## config.mk

```make
export PLATFORM = asap7
export DESIGN_NAME = mod10_counter
export DESIGN_NICKNAME = d
export VERILOG_FILES = /design/src/rtl/mod10_counter.sv
export SDC_FILE = /design/constraint.sdc
export NUM_CORES = 1
export LEC_CHECK = 0
export BUFFER_PORTS_ARGS = -buffer_cell BUFx2_ASAP7_75t_R
export CAP_MARGIN = 10
export CELL_PAD_IN_SITES_DETAIL_PLACEMENT = 0
export CELL_PAD_IN_SITES_GLOBAL_PLACEMENT = 2
export CORE_MARGIN = 0.75
export CORE_UTILIZATION = 34
export CORNER = BC
export DETAILED_ROUTE_END_ITERATION = 8
export PLACE_DENSITY_LB_ADDON = 0.3
export REMOVE_ABC_BUFFERS = 1
export SYNTH_ARGS = -nofsm -noshare
export SYNTH_HDL_FRONTEND = slang
export SYNTH_SLANG_ARGS = --single-unit
```

## constraint.sdc

```tcl
# times in ps, capacitances in fF
create_clock -name clk -period 300 [get_ports clk]
set_clock_uncertainty 5 [all_clocks]
set_input_delay 0 -clock clk [delete_from_list [all_inputs] [get_ports clk]]
set_output_delay 0 -clock clk [all_outputs]
set_load 0.5 [all_outputs]
```

## src/rtl/mod10_counter.sv

```systemverilog
// Synchronous mod-N (decade by default) BCD counter with up/down, clear, load,
// cascade carry/borrow and a registered seven-segment decode of the count.
module mod10_counter #(
  parameter int unsigned MODULUS        = 10,
  parameter int unsigned WIDTH          = 4,
  parameter bit          SEG_ACTIVE_LOW = 1'b0
) (
  input  logic             clk,
  input  logic             rst,
  input  logic             en,
  input  logic             up_dn,
  input  logic             sclr,
  input  logic             load,
  input  logic [WIDTH-1:0] din,
  output logic [WIDTH-1:0] q,
  output logic             tc,
  output logic             co,
  output logic [6:0]       seg
);

  localparam logic [WIDTH-1:0] MAX_Q    = WIDTH'(MODULUS - 1);
  localparam logic [6:0]       SEG_ZERO = SEG_ACTIVE_LOW ? 7'b1000000 : 7'b0111111;

  logic [WIDTH-1:0] q_q, q_d;
  logic [6:0]       seg_q, seg_d;

  // Segment pattern {g,f,e,d,c,b,a}, active high; hex A-F beyond 9.
  function automatic logic [6:0] seg_decode(input logic [3:0] v);
    logic [6:0] p;
    case (v)
      4'h0:    p = 7'b0111111;
      4'h1:    p = 7'b0000110;
      4'h2:    p = 7'b1011011;
      4'h3:    p = 7'b1001111;
      4'h4:    p = 7'b1100110;
      4'h5:    p = 7'b1101101;
      4'h6:    p = 7'b1111101;
      4'h7:    p = 7'b0000111;
      4'h8:    p = 7'b1111111;
      4'h9:    p = 7'b1101111;
      4'hA:    p = 7'b1110111;
      4'hB:    p = 7'b1111100;
      4'hC:    p = 7'b0111001;
      4'hD:    p = 7'b1011110;
      4'hE:    p = 7'b1111001;
      default: p = 7'b1110001;
    endcase
    return p;
  endfunction

  // Next count: sclr > load > en; illegal states fall back to 0 on a counting edge.
  always_comb begin
    q_d = q_q;
    if (sclr) begin
      q_d = '0;
    end else if (load) begin
      q_d = (32'(din) < MODULUS) ? din : '0;
    end else if (en) begin
      if (32'(q_q) >= MODULUS) begin
        q_d = '0;
      end else if (up_dn) begin
        q_d = (q_q == MAX_Q) ? '0 : q_q + WIDTH'(1);
      end else begin
        q_d = (q_q == '0) ? MAX_Q : q_q - WIDTH'(1);
      end
    end
  end

  // Decoding the next state keeps seg aligned with q in the same cycle.
  always_comb begin
    seg_d = seg_decode(4'(q_d)) ^ {7{SEG_ACTIVE_LOW}};
  end

  always_ff @(posedge clk or posedge rst) begin
    if (rst) begin
      q_q   <= '0;
      seg_q <= SEG_ZERO;
    end else begin
      q_q   <= q_d;
      seg_q <= seg_d;
    end
  end

  assign q   = q_q;
  assign seg = seg_q;
  assign tc  = up_dn ? (q_q == MAX_Q) : (q_q == '0);
  assign co  = tc & en;

endmodule

```

---- Word-level counts from Yosys, hierarchy flattened ----
Memory sizes are Yosys's and may differ from the RTL's. A register that Yosys moved wholly into a read port is not among the register bits.
Index checks and enable logic that the tools add are counted.
storage, ports and cells
  memory bits (read-only) ................. 112
  memories ................................ 1
  flip-flop bits (word level) ............. 4
memory list
  memory           words  width  read ports  clocked after memory_dff  write ports  line  text
  (no name shown)  16     7      1           1                         0            30    case (v)
cells by class
  add/subtract/negate cells ............... 2
  mux-type cells .......................... 9
  order comparisons ....................... 2
  bitwise gates (word level) .............. 1
  eq/ne operators ......................... 1
  reduce and logical (&&, ||, !) cells .... 1
operator list
  cell                                                      count
  two-way mux 4 bit                                         8
  adder 4 x 1 -> 4 bit, second input constant               1
  equality test 4 bit, second input constant                1
  greater-or-equal comparator 4 bit, second input constant  1
  zero test 4 bit                                           1
  < comparator 4 bit, second input constant                 1
  subtractor 4 x 1 -> 4 bit, second input constant          1
  AND 1 bit                                                 1
  two-way mux 1 bit                                         1

---- Longest topological paths before layout ----
Gate-level depths: netlist (run 1).
  depth after elaboration ................. 7
  depth in mapped cells ................... 9

---- Worst setup path after synthesis (run 1) ----
Ideal clock, no wire load.
  path type ............................... register to register
  from .................................... register q_q[2], in the netlist q[2]
  to ...................................... register seg_q[0], in the netlist seg[0]
  buffers on the path ..................... 0
  data required time ...................... 289.1 ps
  clock period less this slack ............ 217.3 ps
  stages on the path, launching flop included .. 8
  library setup time ...................... 5.9 ps
  path slack .............................. 82.7 ps
  arrival ................................. 206.3 ps
  cell sequence ........................... DFFASRHQNx1 NAND2x1 OA21x2 OR3x1 AND3x1 NAND2x1 OR4x1 OA211x2
between the ends
  cells in the longest elaborated chain, start to end .. 7
ends and longest elaborated chain
  item                                                     line    text
  from (decl)                                              24      logic [WIDTH-1:0] q_q, q_d;
  from (signal assigned)                                   79      q_q <= q_d;
  subtractor 4 x 1 -> 4 bit, or another cell as far along  64      q_d = (q_q == '0) ? MAX_Q : q_q - WIDTH'(1);
  two-way mux 4 bit, on equally long branches              64, 62
  two-way mux 4 bit                                        61      end else if (up_dn) begin
  two-way mux 4 bit                                        59      if (32'(q_q) >= MODULUS) begin
  two-way mux 4 bit *                                      58      end else if (en) begin
  two-way mux 4 bit *                                      56      end else if (load) begin
  two-way mux 4 bit *                                      54      if (sclr) begin
  to (decl)                                                25      logic [6:0] seg_q, seg_d;
Every way passes the cells marked *; elsewhere a longest branch is shown, timed or not.

---- Worst setup path in the final report (run 1) ----
  from .................................... register q_q[0], in the netlist q[0]
  to ...................................... register seg_q[3], in the netlist seg[3]
The elaborated chain is that of the path after synthesis.

==> impl_metrics.yaml, run 1 <==
sta:
  setup_viol: 0
  final.period_utilization_pct: 85.0
  clock.fmax_mhz: 3920
  drv_slew: 0
  finalHoldViolations: 0
  period_minus_slack_ps: 255
  hold_ws_ps: 3.55
  worst_pin_slew_ps: 79.0
  rsz0062_at_grt: "false"
  maxSlewHeadroom_pct: 75.3
  setup_tns_ps: 0
synthesis:
  ys_seq_area_share_pct: 29.6
  ys_types: 32
  synth-seq-cells: 11
  syn_avg_cell_area_um2: 0.121
  ys_warn_count: 1
  synthArstFlopShare_pct: 100
  syn-cell-area_um2: 14.1
  syn_inst: 116
  ys.flop_type: "DFFASRHQNx1"
place:
  gp_congestion: 0.497
  port_buffers: 22
  hpwl_um: 210
routing:
  postRouteAntennaNets: 0
  vias: 1113
  vias_per_cell: 5.68
  first_pass_iters: 3
  dr.first_iter.drc_count: 40
  wl_per_cell_um: 1.30
  wirelength_um: 255
  drc: 0
cts:
  h-tree-depth: 1
  clock_latency_ps: 29
  cts_resized: 0
  cts_made_buffers: 3
  clk_pin_slew_worst_paths_ps: 14
  root_buffer: "BUFx2"
  cts.path.max_buffers: 2
  clock_sinks: 11
  cts_tree: "built"
run_status:
  outcome: "completed"
grt:
  use_m4_pct: 0.347
  grt_pass1_wl_um: 427
  grt_pass1_vias: 1027
  busiest_layer: "M2"
  use_m3_pct: 10.3
  globalRouteOverflowTotal: 0
  grt_use_m2_pct: 12.8
  grtUsageTotal_pct: 5.36
  grt_start_max_net_pins: 15
final_layout:
  drive_gt1_share_pct: 39.3
  nets: 161
  syn2layout_area_growth_pct: 22.9
  insertedDiodeCount: 0
worst_setup_path:
  worst-path-max-fanout: 9
  worstSetupStartpoint: "q[0]"
  crit_chain: "INVx6 -> OR3x1 -> AND5x1 -> OR3x1 -> OR2x6 -> OR3x1 -> OA211x2"
  crit_top_cell: "OR3x1"
  r2r_start: "q[0]"
  r2r_end: "seg[3]"
  reg2reg_depth: 7
  critPathArrivalTime_ps: 274
  end_kind: "register"
  cp-start-kind: "register"
  critical_path_class: "reg -> reg"
  crit_required_ps: 319
  r2r_slack_ps: 45
  slowest_stage: "DFFASRHQNx1"
  slowest_delay_ps: 74
hold_path:
  hold_path_class: "in -> reg"
  hold_end: "seg[2]"
  min_from: "sclr"
  hold_depth: 4
die:
  start_util_pct: 35.3
  core_um2: 39.9
  dieArea_um2: 62.9
  num_io_pins: 23
  rows: 23
  fp.dieW_um: 7.93
  die-height_um: 7.93
power:
  power_density_mw_per_mm2: 8510
  peakVddDrop_v: 0.00155
  p_leak_nw: 9.61
job:
  maxCapViolCount: 0
==> how the worst max path moves through the flow <==
stage                        end  cells after the start
after detailed placement  seg[3]                      7
after CTS                 seg[3]                      7
after global placement    seg[3]                      7
final                     seg[3]                      7
after global routing      seg[3]                      7
after floorplan           seg[3]                      7
==> logic make-up (layout without fill, tap and decap cells) <==
logic type             count (synthesis)  count (layout)  synth area share (%)
XOR/XNOR                               2               2                  2.49
flip-flops                            11              11                  29.6
buffers and inverters                 27              51                  13.2
AND/OR/NAND/NOR                       49              49                  32.6
other                                  1              11                 0.311
AO/OA/AOI/OAI                         26              26                  21.8
==> synth_stat cells (2+ instances only) <==
| library cell | n | area, um2 |
|---|---|---|
| AO21x1 | 4 | 0.350 |
| OA21x2 | 9 | 0.919 |
| NOR2x1 | 4 | 0.350 |
| INVx1 | 15 | 0.656 |
| INVx2 | 3 | 0.175 |
| OAI21x1 | 2 | 0.233 |
| AND3x1 | 8 | 0.700 |
| OA211x2 | 4 | 0.467 |
| AND2x2 | 6 | 0.525 |
| AOI211x1 | 2 | 0.350 |
| AND4x1 | 6 | 0.612 |
| OR4x1 | 2 | 0.204 |
| OR3x1 | 11 | 0.962 |
| NAND2x1 | 7 | 0.612 |
| BUFx6f | 4 | 0.583 |
| OR2x2 | 2 | 0.175 |
| AOI21x1 | 2 | 0.233 |
| DFFASRHQNx1 | 11 | 4.17 |
==> state kept, by name, indices dropped and copies added, names as in the netlist <==
signal / flops
seg: 7
q: 4
==> timing repair <==
| action | in CTS | in global routing |
|---|---|---|
| endpoints found under the setup margin | 0 | 0 |
| hold buffers | 4 | 0 |
| endpoints found under the hold margin | 13 | 0 |
| setup buffers | 0 | 0 |
==> critical path: cells and delay by family, from the launching register on <==
kind                   cells  cell delay (ps)
AND/OR/NAND/NOR            5              127
flip-flops                 1               74
AO/OA/AOI/OAI              1               27
buffers and inverters      1               12
==> per-stage QoR <==
step | util, % | std cells | total power (W) | cell area (um2) | setup slack [ps]
3_3_place_gp | 41.9 | 188 | 0.000112 | 16.7 | 51.7
6_report | 43.3 | 196 | 0.000147 | 17.3 | 45.1
2_1_floorplan | - | 120 | 0.0000974 | 13.8 | 63.6
4_1_cts | 43.3 | 196 | 0.000148 | 17.3 | 46.5
5_1_grt | 43.3 | 196 | 0.000153 | 17.3 | 39.0
3_5_place_dp | 41.9 | 188 | 0.000113 | 16.7 | 49.2
==> where the power goes <==
group / switching (W) / internal [W] / leakage, nW
combinational: 0.0000295 / 0.0000286 / 8.15
clock: 0.0000171 / 0.0000177 / 0.174
sequential: 0.00000464 / 0.0000496 / 1.29
total: 0.0000513 / 0.0000959 / 9.61
==> final cells by class <==
class | count | area (um2)
clock buffer | 4 | 0.292
fill | 229 | 22.6
inverter | 21 | 1.11
multi-input combinational | 77 | 8.00
sequential | 11 | 4.17
tap | 46 | 1.34
tie | 11 | 0.481
timing repair buffer | 26 | 1.90
==> placed cells by master, fill, tap and decap left out <==
cell type    instances
AOI22x1              1
DFFASRHQNx1         11
AND3x1               8
OR2x6                1
OR2x2                2
INVx3                1
OA31x2               1
XNOR2x1              1
OR4x1                2
OAI21x1              2
NAND3x1              1
BUFx2               30
AND4x1               6
INVx1               15
XOR2x1               1
AO21x1               4
AND5x1               1
AND2x2               6
TIEHIx1             11
INVx6                1
AOI211x1             2
NOR2x1               4
INVx4                1
OA211x2              4
OR3x1               11
NAND2x1              7
INVx2                3
AOI21x1              2
OA21x2               9
OAI22x1              1
==> metal layers <==
metal | routed length [um] | part of all wire (%)
M6 | 0 | 0
M4 | 16 | 6.3
M2 | 102 | 40
M3 | 123 | 48
M7 | 0 | 0
M5 | 13 | 5.1
Note: power is estimated with default switching activity, not from simulation.
==> inputs of run 2 (changes only) <==
ABC_AREA = 1   (was not set)
CORE_UTILIZATION = 35   (was 34)
clock period = 250 ps   (was 300 ps; I/O delays follow)
==> impl_metrics.yaml, run 2 <==
synthesis:
  ys_types: 22
  synth.top_cell.area_share_pct: 25.3
  syn-cell-area_um2: 16.5
  synth.most_common_cell: "INVx1"
  syn_avg_cell_area_um2: 0.120
  synth_compound_area_share_pct: 32.5
  synth-simple-area-share_pct: 29.1
  synth_top_area_cell: "DFFASRHQNx1"
  yosys-top-cells-area: "DFFASRHQNx1, AOI21x1, OAI21x1"
  syn_inst: 137
  synth-seq-cells: 11
  synth_xor_area_share_pct: 0
  ys_warn_count: 1
  ys.flop_type: "DFFASRHQNx1"
  ys_seq_area_share_pct: 25.3
  synth_comb_area_leader: "compound AO/OA/AOI/OAI gates"
  synthArstFlopShare_pct: 100
  ys_top_cells_by_count: "INVx1, AOI21x1, OAI21x1"
  synth_fa_ha_area_share_pct: 0
final_layout:
  nets: 191
  nFillCells: 258
  syn2layout_area_growth_pct: 25.3
  largest_reg_flops: 7
  drive_gt1_share_pct: 33.3
  insertedDiodeCount: 0
  layout_common_cells: "BUFx2, INVx1, AOI21x1"
  multi_input_area_um2: 10.1
  utilization_pct: 44.9
  seqCellArea_um2: 4.17
  layout_commonest_cell: "BUFx2"
routing:
  wl_per_cell_um: 1.21
  wirelength_um: 279
  drc: 0
  vias_per_cell: 5.27
  postRouteAntennaNets: 0
  vias: 1212
  dr.first_iter.drc_count: 7
  first_pass_iters: 3
worst_setup_path:
  r2r_slack_ps: 15
  cp-start-kind: "register"
  reg2reg_depth: 13
  r2r_start: "q[0]"
  crit_required_ps: 260
  end_kind: "register"
  worst-path-max-fanout: 7
  critical_path_class: "reg -> reg"
  critPathArrivalTime_ps: 245
  r2r_end: "seg[1]"
die:
  die-height_um: 8.36
  dieArea_um2: 69.8
  fp.dieW_um: 8.36
  core_um2: 45.9
  rows: 25
  num_io_pins: 23
  start_util_pct: 35.8
job:
  maxCapViolCount: 0
power:
  power_density_mw_per_mm2: 10300
  sequentialPowerShare_pct: 31.2
  swShare_pct: 41.4
  intPower_w: 0.000124
  clockPowerShare_pct: 19.5
  p_sw_w: 0.0000878
  p_leak_nw: 10.2
  combPwrFrac_pct: 49.2
  peakVddDrop_v: 0.00171
grt:
  grtUsageTotal_pct: 5.44
  grt_pass1_vias: 1178
  grt_start_max_net_pins: 12
  globalRouteOverflowTotal: 0
  grt_pass1_wl_um: 493
hold_path:
  hold_path_class: "in -> async"
cts:
  cts.path.max_buffers: 2
  clk_pin_slew_worst_paths_ps: 14
  cts_tree: "built"
  clock_sinks: 11
  clock_latency_ps: 28
  root_buffer: "BUFx2"
  cts_made_buffers: 3
  h-tree-depth: 1
sta:
  clock.fmax_mhz: 4260
  worst_pin_slew_ps: 77.3
  maxSlewHeadroom_pct: 75.8
  period_minus_slack_ps: 235
  final.period_utilization_pct: 93.9
  setup_viol: 0
  finalHoldViolations: 0
  setup_tns_ps: 0
  rsz0062_at_grt: "false"
  drv_slew: 0
place:
  gp_congestion: 0.499
  port_buffers: 22
  hpwl_um: 251
run_status:
  outcome: "completed"
==> run 2: cell types whose count changed in the layout (fill, tap and decap cells not counted), sizes merged, moves of 6 or more <==
| cell | change |
|---|---|
| AND3 | -7 |
| AND4 | -6 |
| AO21 | +7 |
| AOI21 | +16 |
| BUF | +7 |
| INV | +11 |
| NAND2 | +9 |
| NOR2 | +10 |
| OA21 | -6 |
| OAI21 | +15 |
| OR3 | -11 |
==> run 2: per-stage QoR <==
step | std cells | hold WS, ps | total power [W] | setup slack [ps] | cell area [um2]
final | 230 | 4.97 | 0.000212 | 15.2 | 20.6
after global routing | 230 | 6.19 | 0.000222 | 4.35 | 20.6
after CTS | 230 | 4.97 | 0.000213 | 14.6 | 20.6
after detailed placement | 222 | 12.1 | 0.000171 | 17.1 | 20.0
after global placement | 222 | 12.1 | 0.000171 | 19.3 | 20.0
after floorplan | 143 | -3.54 | 0.000145 | -0.101 | 16.3
==> run 2: final cells by class <==
type / instances / share of cell area (%)
inverter: 32 / 7.42
tap: 50 / 7.07
tie: 11 / 2.33
clock buffer: 4 / 1.41
multi-input combinational: 89 / 49.1
sequential: 11 / 20.2
timing repair buffer: 33 / 12.4
==> run 2: per-layer routing <==
layer,up-vias,GRT usage [%],routed length (um)
M7,-,0,0
M6,0,0,0
M5,0,2.10,11
M4,11,0.303,18
M3,59,10.1,128
M2,640,14.0,122
M1,502,-,-
==> run 2: logic make-up after synthesis <==
kind of cell,after synthesis
other,1
and+or+nand+nor,40
DFF,11
buffers and inverters,36
AOI/OAI and AO/OA,49
==> run 2: how the worst max path moves through the flow <==
stage               cells after the start      to  startpoint
finish                                 13  seg[1]        q[0]
global route                           13  seg[1]        q[0]
CTS                                    13  seg[1]        q[0]
detailed placement                     13  seg[1]        q[0]
global placement                       13  seg[1]        q[0]
floorplan                               9  seg[5]        q[0]
==> run 2: worst max-delay path, stage by stage, from the launching register on <==
cell         delay [ps]
DFFASRHQNx1          40
BUFx3                23
NAND2x2              14
INVx3                 9
NOR2x2                9
INVx2                11
NAND2x2               8
AOI21x1              24
NOR2x2               18
NAND2x2              16
NAND2x2              11
AOI21x1              15
INVx2                 9
NAND2x2               7
==> run 2: repair_timing <==
action                                 CTS  global route
endpoints found under the hold margin   13             0
setup buffers                            0             0
hold buffers                             4             0
gates resized for setup                  0             0
==> run 2: power groups by stage <==
stage | Combinational [W] | Clock [W] | Sequential [W]
4_1_cts | 0.000105 | 0.0000420 | 0.0000663
3_3_place_gp | 0.000104 | 0 | 0.0000674
3_5_place_dp | 0.000104 | 0 | 0.0000676
6_report | 0.000104 | 0.0000414 | 0.0000662
5_1_grt | 0.000111 | 0.0000446 | 0.0000665
2_1_floorplan | 0.0000749 | 0 | 0.0000706
==> inputs of run 3 (changes only) <==
CORE_MARGIN = 2.5   (was 0.75)
==> impl_metrics.yaml, run 3 (same netlist as run 2, synthesis figures left out) <==
power:
  p_leak_nw: 10.2
  sequentialPowerShare_pct: 31.2
  swShare_pct: 41.7
  power_density_mw_per_mm2: 10300
  finalPower_w: 0.000214
  peakVddDrop_v: 0.00174
  intPower_w: 0.000125
  clockPowerShare_pct: 19.6
  p_sw_w: 0.0000895
  combPwrFrac_pct: 49.3
routing:
  dr.first_iter.drc_count: 14
  vias_per_cell: 5.28
  wl_per_cell_um: 1.41
  drc: 0
  wl_m2_um: 119
  postRouteAntennaNets: 0
  wl_m3_um: 158
  vias: 1210
  wirelength_um: 324
  routed.top_layer: "M5"
  first_pass_iters: 2
  dr_wl_m4_um: 27
cts:
  clk_pin_slew_worst_paths_ps: 15
  h-tree-depth: 1
  cts_tree: "built"
  cts.path.max_buffers: 2
  clock_latency_ps: 29
  clock_sinks: 11
  root_buffer: "BUFx2"
  cts_made_buffers: 3
sta:
  rsz0062_at_grt: "false"
  clock.fmax_mhz: 4340
  worst_pin_slew_ps: 78.4
  setup_viol: 0
  finalHoldViolations: 0
  hold_ws_ps: 0.233
  period_minus_slack_ps: 230
  maxSlewHeadroom_pct: 75.5
  setup_tns_ps: 0
  final.period_utilization_pct: 92.2
  drv_slew: 0
die:
  dieArea_um2: 141
  num_io_pins: 23
  rows: 24
  fp.dieW_um: 11.9
  die-height_um: 11.9
  core_um2: 44.1
  start_util_pct: 37.3
grt:
  grt_start_max_net_pins: 12
  grt_pass1_vias: 1209
  grtUsageTotal_pct: 2.94
  globalRouteOverflowTotal: 0
  grt_pass1_wl_um: 550
place:
  gp_congestion: 0.492
  hpwl_um: 295
  port_buffers: 22
worst_setup_path:
  r2r_start: "q[0]"
  worst-path-max-fanout: 6
  slowest_delay_ps: 49
  r2r_end: "seg[1]"
  critPathArrivalTime_ps: 241
  end_kind: "register"
  crit_required_ps: 260
  r2r_slack_ps: 20
  critical_path_class: "reg -> reg"
  crit_chain: "BUFx3 -> NOR2x2 -> NOR2x2 -> INVx2 -> NAND2x2 -> AOI21x1 -> NOR2x2 -> NAND2x2 -> NAND2x2 -> AOI21x1 -> INVx2 -> NAND2x2"
  reg2reg_depth: 12
  cp-start-kind: "register"
  slowest_stage: "DFFASRHQNx1"
  crit_top_cell: "NAND2x2"
hold_path:
  hold_path_class: "in -> reg"
  hold_depth: 4
  min_from: "din[3]"
  hold_end: "q[0]"
final_layout:
  insertedDiodeCount: 0
  nets: 192
  layout_commonest_cell: "BUFx2"
  largest_reg_flops: 7
  drive_gt1_share_pct: 34.3
  utilization_pct: 47.0
  syn2layout_area_growth_pct: 26.0
  layout_common_cells: "BUFx2, INVx1, AOI21x1"
run_status:
  outcome: "completed"
job:
  maxCapViolCount: 0
## run 3: worst max-delay path: cells and delay by family (launching register included)
family,cells,cell delay [ps]
simple gates,7,84
flops,1,49
buf+inv,3,44
compound gates,2,32
## run 3: through the flow
stage | worst slack, ps | instance area, um2 | std cells
floorplan | -0.101 | 16.3 | 143
global placement | 15.2 | 19.8 | 219
detailed placement | 12.3 | 19.8 | 219
CTS | 9.97 | 20.4 | 227
global route | 8.50 | 20.7 | 229
finish | 19.6 | 20.7 | 229
## run 3: worst max path at each step
stage	cells after the start	to	startpoint	slack (ps)
finish	12	seg[1]	q[0]	20
floorplan	9	seg[5]	q[0]	-0.1
CTS	12	seg[1]	q[0]	10
detailed placement	12	seg[1]	q[0]	12
global placement	12	seg[1]	q[0]	15
global route	12	seg[1]	q[0]	8
## run 3: final cells by class
cell class / instances / area, um2
flip-flops and latches: 11 / 4.17
repair buffers: 34 / 2.60
clock buffers: 4 / 0.292
well taps: 48 / 1.40
fillers: 264 / 23.4
tie cells: 11 / 0.481
multi-input cells: 89 / 10.3
inverters: 32 / 1.53
## run 3: what timing repair did
| item | 4_1_cts | 5_1_grt |
|---|---|---|
| setup buffers | 0 | 2 |
| hold buffers | 4 | 0 |
| resized for setup | 0 | 1 |
| hold endpoints to repair | 13 | 0 |
| setup endpoints to repair | 0 | 1 |
## run 3: routing by layer
layer / global-route usage (%) / up-vias
M7: 0 / -
M6: 0 / 0
M5: 1.30 / 0
M4: 0.810 / 17
M3: 5.94 / 55
M2: 6.18 / 634
M1: - / 504
## run 3: power by group through the flow
stage / clock (W) / sequential (W) / combinational [W]
after floorplan: 0 / 0.0000706 / 0.0000749
after global placement: 0 / 0.0000680 / 0.000103
after detailed placement: 0 / 0.0000682 / 0.000103
after CTS: 0.0000422 / 0.0000669 / 0.000104
after global routing: 0.0000446 / 0.0000671 / 0.000112
final: 0.0000420 / 0.0000668 / 0.000106
